<file path="config.mk">
export PLATFORM = asap7
export DESIGN_NAME = io_bus_master
export DESIGN_NICKNAME = d
export VERILOG_FILES = /design/src/rtl/io_bus_master.sv
export SDC_FILE = /design/constraint.sdc
export NUM_CORES = 1
export LEC_CHECK = 0
export BUFFER_PORTS_ARGS = -buffer_cell BUFx2_ASAP7_75t_R
export CORE_MARGIN = 0.5
export CORE_UTILIZATION = 50
export CORNER = BC
export DETAILED_ROUTE_END_ITERATION = 16
export GPL_TIMING_DRIVEN = 0
export PLACE_DENSITY = 0.81
export SLEW_MARGIN = 20
export SYNTH_ARGS = -nofsm -noshare
export SYNTH_HDL_FRONTEND = slang
export SYNTH_SLANG_ARGS = --single-unit
</file>
<file path="constraint.sdc">
# times in ps, capacitances in fF
create_clock -name clk -period 190 [get_ports clk]
set_input_delay 28.5 -clock clk [delete_from_list [all_inputs] [get_ports clk]]
set_output_delay 28.5 -clock clk [all_outputs]
set_load 1 [all_outputs]
</file>
<file path="src/rtl/io_bus_master.sv">
// io_bus_master -- initiator for the 8-bit memory-mapped peripheral bus.
//
// Accepts a single-cycle request (req && ready) from the load/store unit and
// turns it into correctly timed bus strobes. Read data is returned in rdata
// together with a one-cycle done pulse. All outputs are registered.
//
// Ports:
//   clk, rst          clock (posedge) and synchronous active-high reset
//   req, op, addr,    request handshake: op 00 read, 01 write,
//   wdata             10 set-bits, 11 clear-bits; wdata is data or bit mask
//   ready, done,      idle indication, completion pulse, read result
//   rdata
//   io_address,       bus address, write data and strobes to the peripheral
//   io_din, io_w_en,
//   io_r_en
//   io_dout           registered read data from the peripheral
//
// Parameter RD_WAIT (1..15): cycles from the io_r_en cycle until io_dout is
// sampled.
//
// Optional feature macro: IO_BUS_MASTER_RMW_EN
//   defined   -> ops 10/11 are atomic read-modify-write (read, then write the
//                modified value without releasing the bus)
//   undefined -> ops 10/11 complete as a no-op one cycle after acceptance

module io_bus_master #(
  parameter int unsigned RD_WAIT = 1
) (
  input  logic       clk,
  input  logic       rst,
  input  logic       req,
  input  logic [1:0] op,
  input  logic [7:0] addr,
  input  logic [7:0] wdata,
  output logic       ready,
  output logic       done,
  output logic [7:0] rdata,
  output logic [7:0] io_address,
  output logic [7:0] io_din,
  output logic       io_w_en,
  output logic       io_r_en,
  input  logic [7:0] io_dout
);

  localparam logic [1:0] OP_RD = 2'b00;
  localparam logic [1:0] OP_WR = 2'b01;
`ifdef IO_BUS_MASTER_RMW_EN
  localparam logic [1:0] OP_SET = 2'b10;
`endif

  typedef enum logic [2:0] {
    S_IDLE,
    S_WRITE,
    S_READ,
    S_WAIT,
    S_DONE_NOP
  } state_e;

  state_e     state_q, state_d;
  logic [3:0] cnt_q, cnt_d;
  logic       ready_q, ready_d;
  logic       done_q, done_d;
  logic [7:0] rdata_q, rdata_d;
  logic [7:0] addr_q, addr_d;
  logic [7:0] din_q, din_d;
  logic       w_en_q, w_en_d;
  logic       r_en_q, r_en_d;
`ifdef IO_BUS_MASTER_RMW_EN
  // Latched op and mask are only needed to finish the modify-write step.
  logic [1:0] op_q, op_d;
  logic [7:0] mask_q, mask_d;
`endif

  always_comb begin
    state_d = state_q;
    cnt_d   = cnt_q;
    rdata_d = rdata_q;
    addr_d  = addr_q;
    din_d   = din_q;
    w_en_d  = 1'b0;
    r_en_d  = 1'b0;
    done_d  = 1'b0;
`ifdef IO_BUS_MASTER_RMW_EN
    op_d    = op_q;
    mask_d  = mask_q;
`endif
    case (state_q)
      S_IDLE: begin
        if (req) begin
          addr_d = addr;
`ifdef IO_BUS_MASTER_RMW_EN
          op_d   = op;
          mask_d = wdata;
`endif
          if (op == OP_WR) begin
            din_d   = wdata;
            w_en_d  = 1'b1;
            state_d = S_WRITE;
          end else begin
`ifdef IO_BUS_MASTER_RMW_EN
            r_en_d  = 1'b1;
            state_d = S_READ;
`else
            if (op == OP_RD) begin
              r_en_d  = 1'b1;
              state_d = S_READ;
            end else begin
              state_d = S_DONE_NOP;
            end
`endif
          end
        end
      end
      S_WRITE: begin
        done_d  = 1'b1;
        state_d = S_IDLE;
      end
      S_READ: begin
        cnt_d   = 4'(RD_WAIT - 1);
        state_d = S_WAIT;
      end
      S_WAIT: begin
        if (cnt_q == 4'd0) begin
          rdata_d = io_dout;
`ifdef IO_BUS_MASTER_RMW_EN
          if (op_q == OP_RD) begin
            done_d  = 1'b1;
            state_d = S_IDLE;
          end else begin
            // Modified value goes straight back out; bus stays owned.
            din_d   = (op_q == OP_SET) ? (io_dout | mask_q) : (io_dout & ~mask_q);
            w_en_d  = 1'b1;
            state_d = S_WRITE;
          end
`else
          done_d  = 1'b1;
          state_d = S_IDLE;
`endif
        end else begin
          cnt_d = cnt_q - 4'd1;
        end
      end
      S_DONE_NOP: begin
        done_d  = 1'b1;
        state_d = S_IDLE;
      end
      default: state_d = S_IDLE;
    endcase
    ready_d = (state_d == S_IDLE);
  end

  always_ff @(posedge clk) begin
    if (rst) begin
      state_q <= S_IDLE;
      cnt_q   <= 4'd0;
      ready_q <= 1'b1;
      done_q  <= 1'b0;
      rdata_q <= 8'h00;
      addr_q  <= 8'h00;
      din_q   <= 8'h00;
      w_en_q  <= 1'b0;
      r_en_q  <= 1'b0;
`ifdef IO_BUS_MASTER_RMW_EN
      op_q    <= 2'b00;
      mask_q  <= 8'h00;
`endif
    end else begin
      state_q <= state_d;
      cnt_q   <= cnt_d;
      ready_q <= ready_d;
      done_q  <= done_d;
      rdata_q <= rdata_d;
      addr_q  <= addr_d;
      din_q   <= din_d;
      w_en_q  <= w_en_d;
      r_en_q  <= r_en_d;
`ifdef IO_BUS_MASTER_RMW_EN
      op_q    <= op_d;
      mask_q  <= mask_d;
`endif
    end
  end

  assign ready      = ready_q;
  assign done       = done_q;
  assign rdata      = rdata_q;
  assign io_address = addr_q;
  assign io_din     = din_q;
  assign io_w_en    = w_en_q;
  assign io_r_en    = r_en_q;

endmodule

</file>
<file path="asap7_excerpts/config.mk">
# Excerpt of asap7/config.mk
# The design's config.mk overrides what is set with ?=.
export DONT_USE_CELLS          = *x1p*_ASAP7* *xp*_ASAP7*
export DONT_USE_CELLS          += SDF* ICG*
export PLACE_DENSITY ?= 0.60
export MIN_ROUTING_LAYER       ?= M2
export MIN_CLK_ROUTING_LAYER   ?= M4
export MAX_ROUTING_LAYER       ?= M7
</file>
<file path="asap7_excerpts/tech.lef">
# Excerpt of asap7/lef/asap7_tech_1x_201209.lef
LAYER M2
  TYPE ROUTING ;
  DIRECTION HORIZONTAL ;
  WIDTH 0.018 ;
  PITCH 0.045 0.036 ;
END M2
LAYER M3
  TYPE ROUTING ;
  DIRECTION VERTICAL ;
  PITCH 0.036 ;
  WIDTH 0.018 ;
END M3
LAYER M4
  TYPE ROUTING ;
  DIRECTION HORIZONTAL ;
  PITCH 0.048 ;
  WIDTH 0.024 ;
END M4
LAYER M5
  TYPE ROUTING ;
  DIRECTION VERTICAL ;
  PITCH 0.048 ;
  WIDTH 0.024 ;
END M5
LAYER M6
  TYPE ROUTING ;
  DIRECTION HORIZONTAL ;
  PITCH 0.064 ;
  WIDTH 0.032 ;
END M6
LAYER M7
  TYPE ROUTING ;
  DIRECTION VERTICAL ;
  PITCH 0.064 ;
  WIDTH 0.032 ;
  TYPE ROUTING ;
  DIRECTION VERTICAL ;
END M7
# Excerpt of asap7/lef/asap7sc7p5t_28_R_1x_220121a.lef
SITE asap7sc7p5t
  CLASS CORE ;
  SIZE 0.054 BY 0.270 ;
END asap7sc7p5t
</file>
<file path="asap7_excerpts/setRC.tcl">
# Excerpt of asap7/setRC.tcl
# kohm/um and fF/um, for estimates until the routed wires are extracted.
set_layer_rc -layer M2 -resistance 4.62311E-02 -capacitance 1.84542E-01
set_layer_rc -layer M3 -resistance 3.63251E-02 -capacitance 1.53955E-01
set_layer_rc -layer M4 -resistance 2.03083E-02 -capacitance 1.89434E-01
set_layer_rc -layer M5 -resistance 1.93005E-02 -capacitance 1.71593E-01
set_layer_rc -layer M6 -resistance 1.18619E-02 -capacitance 1.76146E-01
set_layer_rc -layer M7 -resistance 1.25311E-02 -capacitance 1.47030E-01
set_wire_rc -signal -resistance 3.23151E-02 -capacitance 1.73323E-01
set_wire_rc -clock -resistance 5.13971E-02 -capacitance 1.44549E-01
</file>
<file path="asap7_excerpts/cells.lib">
/* An excerpt, not the whole library; the values are those that the flow read. Cells: for some kinds
   of gate, the type with the most instances after synthesis. Some cells of the worst setup path
   after synthesis are included. Delay tables are given for some arcs of that path. Where several
   tables fit an arc's edges, the slowest sets its delay; tables that set no delay on this path are
   left out. Further tables are examples, with their first few index points only. All files have the
   units and conditions of the first. Everything else is left out. */
/* asap7/lib/NLDM/asap7sc7p5t_AO_RVT_FF_nldm_211120.lib.gz */
library (asap7sc7p5t_AO_RVT_FF_nldm_211120) {
  delay_model : table_lookup;
  capacitive_load_unit (1,ff);
  leakage_power_unit : "1pW";
  time_unit : "1ps";
  voltage_unit : "1V";
  nom_temperature : 0;
  nom_voltage : 0.77;
  operating_conditions (PVT_0P77V_0C) {
    process : 1;
    temperature : 0;
    voltage : 0.77;
  }
  lu_table_template (delay_template_7x7_x1) {
    variable_1 : input_net_transition;
    variable_2 : total_output_net_capacitance;
  }
  cell (AO21x2_ASAP7_75t_R) {
    area : 0.10206;
    pin (Y) {
      direction : output;
      function : "(A1 * A2) + (B)";
      timing () {
        related_pin : "B";
        timing_sense : positive_unate;
        timing_type : combinational;
        when : "(!A1 * A2)";
        cell_rise (delay_template_7x7_x1) {
          index_1 ("5, 10, 20, 40, 80, 160, 320");
          index_2 ("1.44, 2.88, 5.76, 11.52, 23.04, 46.08, 92.16");
          values ( \
            "11.8225, 14.0856, 18.1421, 25.875, 41.1293, 71.5359, 132.269", \
            "13.3961, 15.6574, 19.7166, 27.4601, 42.7185, 73.1292, 133.864", \
            "15.9764, 18.2653, 22.3374, 30.0745, 45.3483, 75.7634, 136.507", \
            "19.4953, 21.8314, 25.9568, 33.7272, 49.038, 79.4501, 140.198", \
            "23.9711, 26.4113, 30.6222, 38.3914, 53.7344, 84.267, 144.957", \
            "29.3924, 32.0813, 36.4641, 44.2767, 59.5077, 89.9553, 150.651", \
            "35.201, 38.3243, 43.0847, 51.0984, 66.3452, 96.8847, 157.531" \
          );
        }
      }
    }
    pin (A1) {
      direction : input;
      capacitance : 0.619635;
      rise_capacitance : 0.619635;
      fall_capacitance : 0.612907;
    }
    pin (A2) {
      direction : input;
      capacitance : 0.635558;
      rise_capacitance : 0.635482;
      fall_capacitance : 0.635558;
    }
    pin (B) {
      direction : input;
      capacitance : 0.635811;
      rise_capacitance : 0.628616;
      fall_capacitance : 0.635811;
    }
  }
}
/* asap7/lib/NLDM/asap7sc7p5t_INVBUF_RVT_FF_nldm_220122.lib.gz */
library (asap7sc7p5t_INVBUF_RVT_FF_nldm_211120) {
  cell (INVx1_ASAP7_75t_R) {
    area : 0.04374;
    leakage_power () {
      value : 32.6162;
    }
    pin (Y) {
      direction : output;
      function : "!A";
    }
    pin (A) {
      direction : input;
      capacitance : 0.683716;
      rise_capacitance : 0.683678;
      fall_capacitance : 0.683716;
    }
  }
}
/* asap7/lib/NLDM/asap7sc7p5t_OA_RVT_FF_nldm_211120.lib.gz */
library (asap7sc7p5t_OA_RVT_FF_nldm_211120) {
  cell (OA211x2_ASAP7_75t_R) {
    area : 0.11664;
    leakage_power () {
      value : 109.87;
    }
    pin (Y) {
      direction : output;
      function : "(A1 * B * C) + (A2 * B * C)";
    }
    pin (A1) {
      direction : input;
      capacitance : 0.541166;
      rise_capacitance : 0.536639;
      fall_capacitance : 0.541166;
    }
    pin (A2) {
      direction : input;
      capacitance : 0.570419;
      rise_capacitance : 0.570067;
      fall_capacitance : 0.570419;
    }
    pin (B) {
      direction : input;
      capacitance : 0.437017;
      rise_capacitance : 0.437017;
      fall_capacitance : 0.430291;
    }
    pin (C) {
      direction : input;
      capacitance : 0.447261;
      rise_capacitance : 0.447261;
      fall_capacitance : 0.439142;
    }
  }
}
/* asap7/lib/NLDM/asap7sc7p5t_SIMPLE_RVT_FF_nldm_211120.lib.gz */
library (asap7sc7p5t_SIMPLE_RVT_FF_nldm_250407) {
  power_lut_template (power_template_7x7) {
    variable_1 : input_transition_time;
    variable_2 : total_output_net_capacitance;
  }
  cell (AND5x1_ASAP7_75t_R) {
    area : 0.11664;
    cell_leakage_power : 56.8964;
    leakage_power () {
      value : 56.8964;
    }
    pin (Y) {
      direction : output;
      function : "(A * B * C * D * E)";
      internal_power () {
        related_pin : "E";
        rise_power (power_template_7x7) {
          index_1 ("5, 10, 20");
          index_2 ("5.76, 11.52, 23.04");
          values ( \
            "0.373431, 0.375167, 0.365935", \
            "0.367477, 0.368111, 0.361423", \
            "0.36062, 0.363043, 0.35352" \
          );
        }
      }
    }
    pin (A) {
      direction : input;
      capacitance : 0.565781;
      rise_capacitance : 0.563914;
      fall_capacitance : 0.565781;
    }
    pin (B) {
      direction : input;
      capacitance : 0.521039;
      rise_capacitance : 0.521039;
      fall_capacitance : 0.510908;
    }
    pin (C) {
      direction : input;
      capacitance : 0.519626;
      rise_capacitance : 0.519626;
      fall_capacitance : 0.508592;
    }
    pin (D) {
      direction : input;
      capacitance : 0.519304;
      rise_capacitance : 0.519304;
      fall_capacitance : 0.507665;
    }
    pin (E) {
      direction : input;
      capacitance : 0.560405;
      rise_capacitance : 0.560405;
      fall_capacitance : 0.547897;
    }
  }
  cell (NOR2x1_ASAP7_75t_R) {
    area : 0.08748;
    cell_leakage_power : 45.8729;
    leakage_power () {
      value : 45.8729;
    }
    pin (Y) {
      direction : output;
      function : "(!A * !B)";
    }
    pin (A) {
      direction : input;
      capacitance : 1.08944;
      rise_capacitance : 1.05275;
      fall_capacitance : 1.08944;
    }
    pin (B) {
      direction : input;
      capacitance : 1.10419;
      rise_capacitance : 1.10419;
      fall_capacitance : 1.10223;
    }
  }
}
/* asap7/lib/NLDM/asap7sc7p5t_SEQ_RVT_FF_nldm_220123.lib */
library (asap7sc7p5t_SEQ_RVT_FF_nldm_220123) {
  lu_table_template (delay_template_7x7) {
    variable_1 : input_net_transition;
    variable_2 : total_output_net_capacitance;
  }
  power_lut_template (passive_power_template_7x1) {
    variable_1 : input_transition_time;
  }
  cell (DFFHQNx1_ASAP7_75t_R) {
    area : 0.2916;
    leakage_power () {
      value : 150.698;
    }
    pin (QN) {
      direction : output;
      function : "IQN";
      timing () {
        related_pin : "CLK";
        timing_sense : non_unate;
        timing_type : rising_edge;
        cell_rise (delay_template_7x7) {
          index_1 ("5, 10, 20, 40, 80, 160, 320");
          index_2 ("0.72, 1.44, 2.88, 5.76, 11.52, 23.04, 46.08");
          values ( \
            "33.7549, 37.0862, 42.5329, 51.6495, 67.6078, 98.0141, 158.312", \
            "35.3278, 38.6193, 44.0722, 53.2093, 69.1807, 99.5755, 159.863", \
            "37.8917, 41.225, 46.6707, 55.7888, 71.7458, 102.15, 162.447", \
            "41.5975, 44.9369, 50.3807, 59.4977, 75.4545, 105.863, 166.15", \
            "46.4214, 49.7606, 55.2055, 64.3239, 80.2705, 110.691, 170.977", \
            "52.6827, 56.0193, 61.4665, 70.5944, 86.5556, 116.977, 177.287", \
            "60.1412, 63.481, 68.9239, 78.0464, 94.0076, 124.42, 184.711" \
          );
        }
      }
    }
    pin (CLK) {
      direction : input;
      capacitance : 0.52201;
      rise_capacitance : 0.517449;
      fall_capacitance : 0.52201;
      internal_power () {
        when : "(!D * !QN)";
        fall_power (passive_power_template_7x1) {
          index_1 ("5, 10, 20");
          values ( \
            "0.729938, 0.724046, 0.718802" \
          );
        }
      }
    }
    pin (D) {
      direction : input;
      capacitance : 0.62135;
      rise_capacitance : 0.62135;
      fall_capacitance : 0.619256;
    }
    ff (IQN,IQNN) {
      clocked_on : "CLK";
      next_state : "!D";
    }
  }
}
</file>
# == Yosys cells after proc, flatten, opt, wreduce, memory -nomap -nowiden ==
# Index checks and enable logic that the tools add are counted.
# op_classes
shift,0
div,0
n_reduce_logical,12
n_bitwise,2
mux,11
add_sub_neg,1
n_lt_le_gt_ge,0
n_mul,0
eq_ne,6
# op_table
operator,count
$mux W3,4
$pmux W3 S3,1
$pmux W4 S2,1
$eq A3 B2 Y1 const B,2
$logic_not A3 Y1,2
$reduce_and A2 Y1,3
$logic_not A4 Y1,1
$mux W4,1
$reduce_or A4 Y1,1
$sub A4 B1 Y4 const B,1
$eq A3 B1 Y1 const B,1
$eq A3 B3 Y1 const B,1
$mux W1,3
$reduce_and A3 Y1,1
$reduce_or A3 Y1,1
$eq A2 B1 Y1 const B,1
$logic_not A2 Y1,1
$ne A2 B2 Y1 const B,1
$not A1 Y1,2
$pmux W1 S2,1
$reduce_bool A2 Y1,1
$reduce_or A2 Y1,1
# totals
rom_bits,0
elab_cells,41
ff_bits,35
latchBits,0
ram_bits,0
output_inout_bits,28
input_bits,29
mem_count,0

# == Logic depth before layout (Yosys ltp) ==
# depth
word_depth,6
depth_mapped,5
ltp_nobuf,3

# == Worst setup path after synthesis ==
# No wires, ideal clock.
# synth_timing
kind,flip-flop to flip-flop
startpoint,register state_q[2]
endpoint,register din_q[2] (netlist: io_din[2])
arrival_ps,140.5
path_stages_with_launch,5
required_ps,174.9
path_buffers,1
slack_ps,34.5
setup_time_ps,15.1
synth_period_minus_slack_ps,155.5
path_cell_list,DFFHQNx1 -> AND4x2 -> BUFx6f -> AND5x1 -> AO21x2
# synth_between
elab_chain_len,2
# synth_lines
element,line_no,rtl
from (decl),59,"state_e state_q, state_d;"
from (signal assigned),168,state_q <= state_d;
$logic_not A3 Y1,87,case (state_q)
$reduce_and A3 Y1 (no line),--,
to (signal assigned),174,din_q <= din_d;
to (decl),65,"logic [7:0] din_q, din_d;"
# No other way between the ends.
# A chain may end at the register's enable or synchronous reset.

# == Worst setup path in the final report ==
# layout_timing
startpoint,register state_q[2]
endpoint,register din_q[3] (netlist: io_din[3])
# Same word-level chain as after synthesis.

# == Cells and area after synthesis, for the excerpt's cell types ==
# synth_cells_by_type
cell,count,total_area_um2
INVx1,45,1.968
DFFHQNx1,35,10.206
AND5x1,17,1.983
NOR2x1,11,0.962
OA211x2,10,1.166
AO21x2,8,0.816
types not in the excerpt (22),57,6.751
total,183,23.853

# == Cell delays on the worst setup path before layout ==
# No wires, ideal clock.
# synth_launch
kind,flip-flop to flip-flop
launch_clk_at_ps,0.0
# synth_path_arcs
cell,arc,edges,in_slew_ps,fanout,load_cap_fF,cell_delay_ps,out_arrival_ps
DFFHQNx1,CLK->QN,rise->rise,0.0,8,4.61,46.5,46.5
AND4x2,A->Y,rise->rise,35.6,2,2.67,34.2,80.7
BUFx6f,A->Y,rise->rise,16.3,10,7.99,17.2,97.9
AND5x1,E->Y,rise->rise,11.6,1,0.63,29.9,127.7
AO21x2,B->Y,rise->rise,12.4,1,0.62,12.7,140.5
# synth_path_end
arrival_ps,140.5
required_ps,174.9
slack_ps,34.5

==> metrics.yaml <==
clock_tree:
  cts-resized-gates: 0
  clock_latency_on_the_worst_skew_pair_ps: 38
  cts-root-to-sink-buffers: 2
  cts_tree: "built"
  clk_tree_root_cell: "BUFx2_ASAP7_75t_R"
  cts_buffers: 5
  cts_hold_buf: 1
  clock-sinks: 35
  cts_post_setup_buffers_inserted: 0
  cts.reportedPaths.clkPinSlew_ps: 25
  cts-htree-levels: 2
worst_setup_path:
  critical_path_cell_count: 4
  max_stage_delay_ps: 57
  crit_family: "simple AND/OR/NAND/NOR gates"
  worstSetupStartpoint: "state_q[2]"
  worst_r2r_path_depth: 4
  startpoint_type: "flop"
  slowest_stage: "DFFHQNx1_ASAP7_75t_R"
  cp_data_required_time_ps: 221
  worst-r2r-setup-slack_ps: 26
  crit_type: "flop to flop"
  worst_r2r_endpoint: "io_din[3]"
  timing.critical_path.to_type: "flop"
  worst-path-buf-inv: 1
  critPathCapture: "io_din[3]"
  critical_path.cell_chain: "AND4x2, BUFx6f, AND5x1, AO21x2"
  cp_max_fo: 10
  crit_arrival_ps: 195
  timing.rr.start: "state_q[2]"
layout:
  multi_input_combinational_cell_area_um2: 10.45
  final_nets: 276
  n_antenna_cell: 0
  register_area_um2: 10.21
  filler_cell_count: 255
  final_cell_mix: "BUFx2_ASAP7_75t_R, INVx1_ASAP7_75t_R, DFFHQNx1_ASAP7_75t_R"
  utilization_pct: 66.05
  area.growth.synth_to_final_pct: 28.18
  post_route_cells_drive_above_1_share_pct: 45.56
  commonest_non_fill_non_tap_cell_in_the_layout: "BUFx2_ASAP7_75t_R"
timing:
  timing.clock.skew_ps: 3.088
  final_count_of_hold_timing_violations: 0
  grt_setup_unrepaired: "no"
  layout_min_cycle_time_ps: 164.3
  max_freq_mhz: 6087
  timing.hold.ws_ps: 8.267
  total_negative_slack_ps: 0
  setup-violations-final: 0
  postLayoutSetupSlackWorst_ps: 25.73
  timing.final.max_slew_violations: 0
  max_slew_headroom_at_the_worst_pin_pct: 82.96
  worst_pin_slew_ps: 54.54
  fin_crit_sh_pct: 86.46
die:
  boundaryPins: 57
  initial_core_util_pct: 51.53
  die-area_um2: 62.50
  core_region_area_um2: 46.29
  die-height_um: 7.906
  fp-row-count: 25
  die_width_um: 7.906
synthesis:
  mappedNetlistArea_um2: 23.85
  yosysUniqueCellTypes: 28
  synth_seq_area_share_pct: 42.79
  syn_avg_cell_area_um2: 0.1303
  yosys_warnings: 1
  synth_cells: 183
  synth_fp_nets: 212
  ys.flop_type: "DFFHQNx1_ASAP7_75t_R"
  postSynthRegisterBits: 35
  ys_async_sr_fraction_pct: 0
route:
  wl_per_cell_um: 1.389
  drt_wl_total_um: 414
  post_route_ant_nets: 0
  detail_route.first_pass.iterations: 4
  iter_0_drt_violations: 12
  vias: 1810
  per_cell_via_count_in_the_routed_design: 6.074
  drcViolationCount: 0
global_route:
  busiest_layer: "M2"
  global_route.usage.total_pct: 9.104
  grtUsagem4_pct: 2.786
  overflow: 0
  global_route_wire_length_before_repair_um: 709
  grt_start_max_net_pins: 12
  grtUsagem2_pct: 19.68
  first_global_vias: 1771
  grt.m3_usage_pct: 18.52
placement:
  gp_routability_congestion: 0.4891
  dp_hpwl_um: 321.9
  count_of_input_and_output_buffers: 56
  pre_cts_ws_ps: 25.95
power:
  design_power_total_uw: 643.2
  max-vdd-ir-drop_uv: 4244
  p_leak_nw: 17.83
  powerDensity_nw_per_um2: 21040
run:
  max-cap-violations: 0
run_status:
  outcome: "finished, final reports clean"
hold_path:
  hold_path.class: "primary input to flop"
report_power, final:
| part | internal, mW | leakage, nW | switching (mW) |
|---|---|---|---|
| Sequential | 0.294 | 5.70 | 0.00643 |
| Clock | 0.147 | 0.946 | 0.0962 |
| Combinational | 0.0529 | 11.2 | 0.0470 |
| Total | 0.494 | 17.8 | 0.150 |
cell type report:
| type | count | share of cell area [%] |
|---|---|---|
| multi-input combinational | 89 | 34.19 |
| sequential | 35 | 33.38 |
| timing repair buffer | 57 | 13.59 |
| inverter | 46 | 6.629 |
| tap | 50 | 4.769 |
| buffer | 13 | 3.815 |
| clock buffer | 8 | 3.624 |
worst register-to-register path: stages, from the launching register on:
cell                  delay, ps
DFFHQNx1_ASAP7_75t_R         57
AND4x2_ASAP7_75t_R           37
BUFx6f_ASAP7_75t_R           18
AND5x1_ASAP7_75t_R           32
AO21x2_ASAP7_75t_R           13
Yosys cell counts (all sizes together) (2+ instances only):
library cell,count,area [um^2]
AO21,10,0.9914
BUF,13,1.166
AOI21,2,0.2333
AND3,2,0.1750
AND5,17,1.983
OR2,8,0.6998
DFFHQN,35,10.21
AND4,2,0.2187
NOR2,11,0.9623
AND2,3,0.2624
OAI22,2,0.2916
OA211,10,1.166
OR5,3,0.3499
AOI211,8,1.400
INV,46,2.027
NAND3,3,0.4811
worst min-delay path by stage:
stage / start / to / slack [ps] / depth (start not counted)
5_1_grt: addr[3] / io_address[3] / 6 / 2
3_3_place_gp: rdata[5] / rdata[5] / 40 / 1
6_report: addr[4] / io_address[4] / 8 / 2
4_1_cts: addr[4] / io_address[4] / 7 / 2
3_5_place_dp: rdata[5] / rdata[5] / 41 / 1
2_1_floorplan: op[1] / state_q[2] / 28 / 1
state kept, by name (all words and copies together), names as in the netlist:
name / count
rdata: 8
io_r_en: 1
cnt_q: 4
io_w_en: 1
io_din: 8
ready: 1
done: 1
io_address: 8
state_q: 3
per-layer routing:
layer / up-vias / wire length (um)
M7: - / 0
M6: 0 / 0
M5: 0 / 20
M4: 34 / 29
M3: 102 / 202
M2: 924 / 161
M1: 750 / -
stage by stage:
| step | area, um^2 | std cells |
|---|---|---|
| after floorplan | 23.85 | 183 |
| after global placement | 29.39 | 289 |
| after detailed placement | 29.39 | 289 |
| after CTS | 30.57 | 298 |
| after global routing | 30.57 | 298 |
| final | 30.57 | 298 |
cell families after synthesis:
| group | count (synthesis) | share of synthesized area, % |
|---|---|---|
| simple gates | 52 | 22.92 |
| compound gates | 37 | 20.90 |
| flops | 35 | 42.79 |
| buf+inv | 59 | 13.39 |
Power figures use the tool's default switching activity.
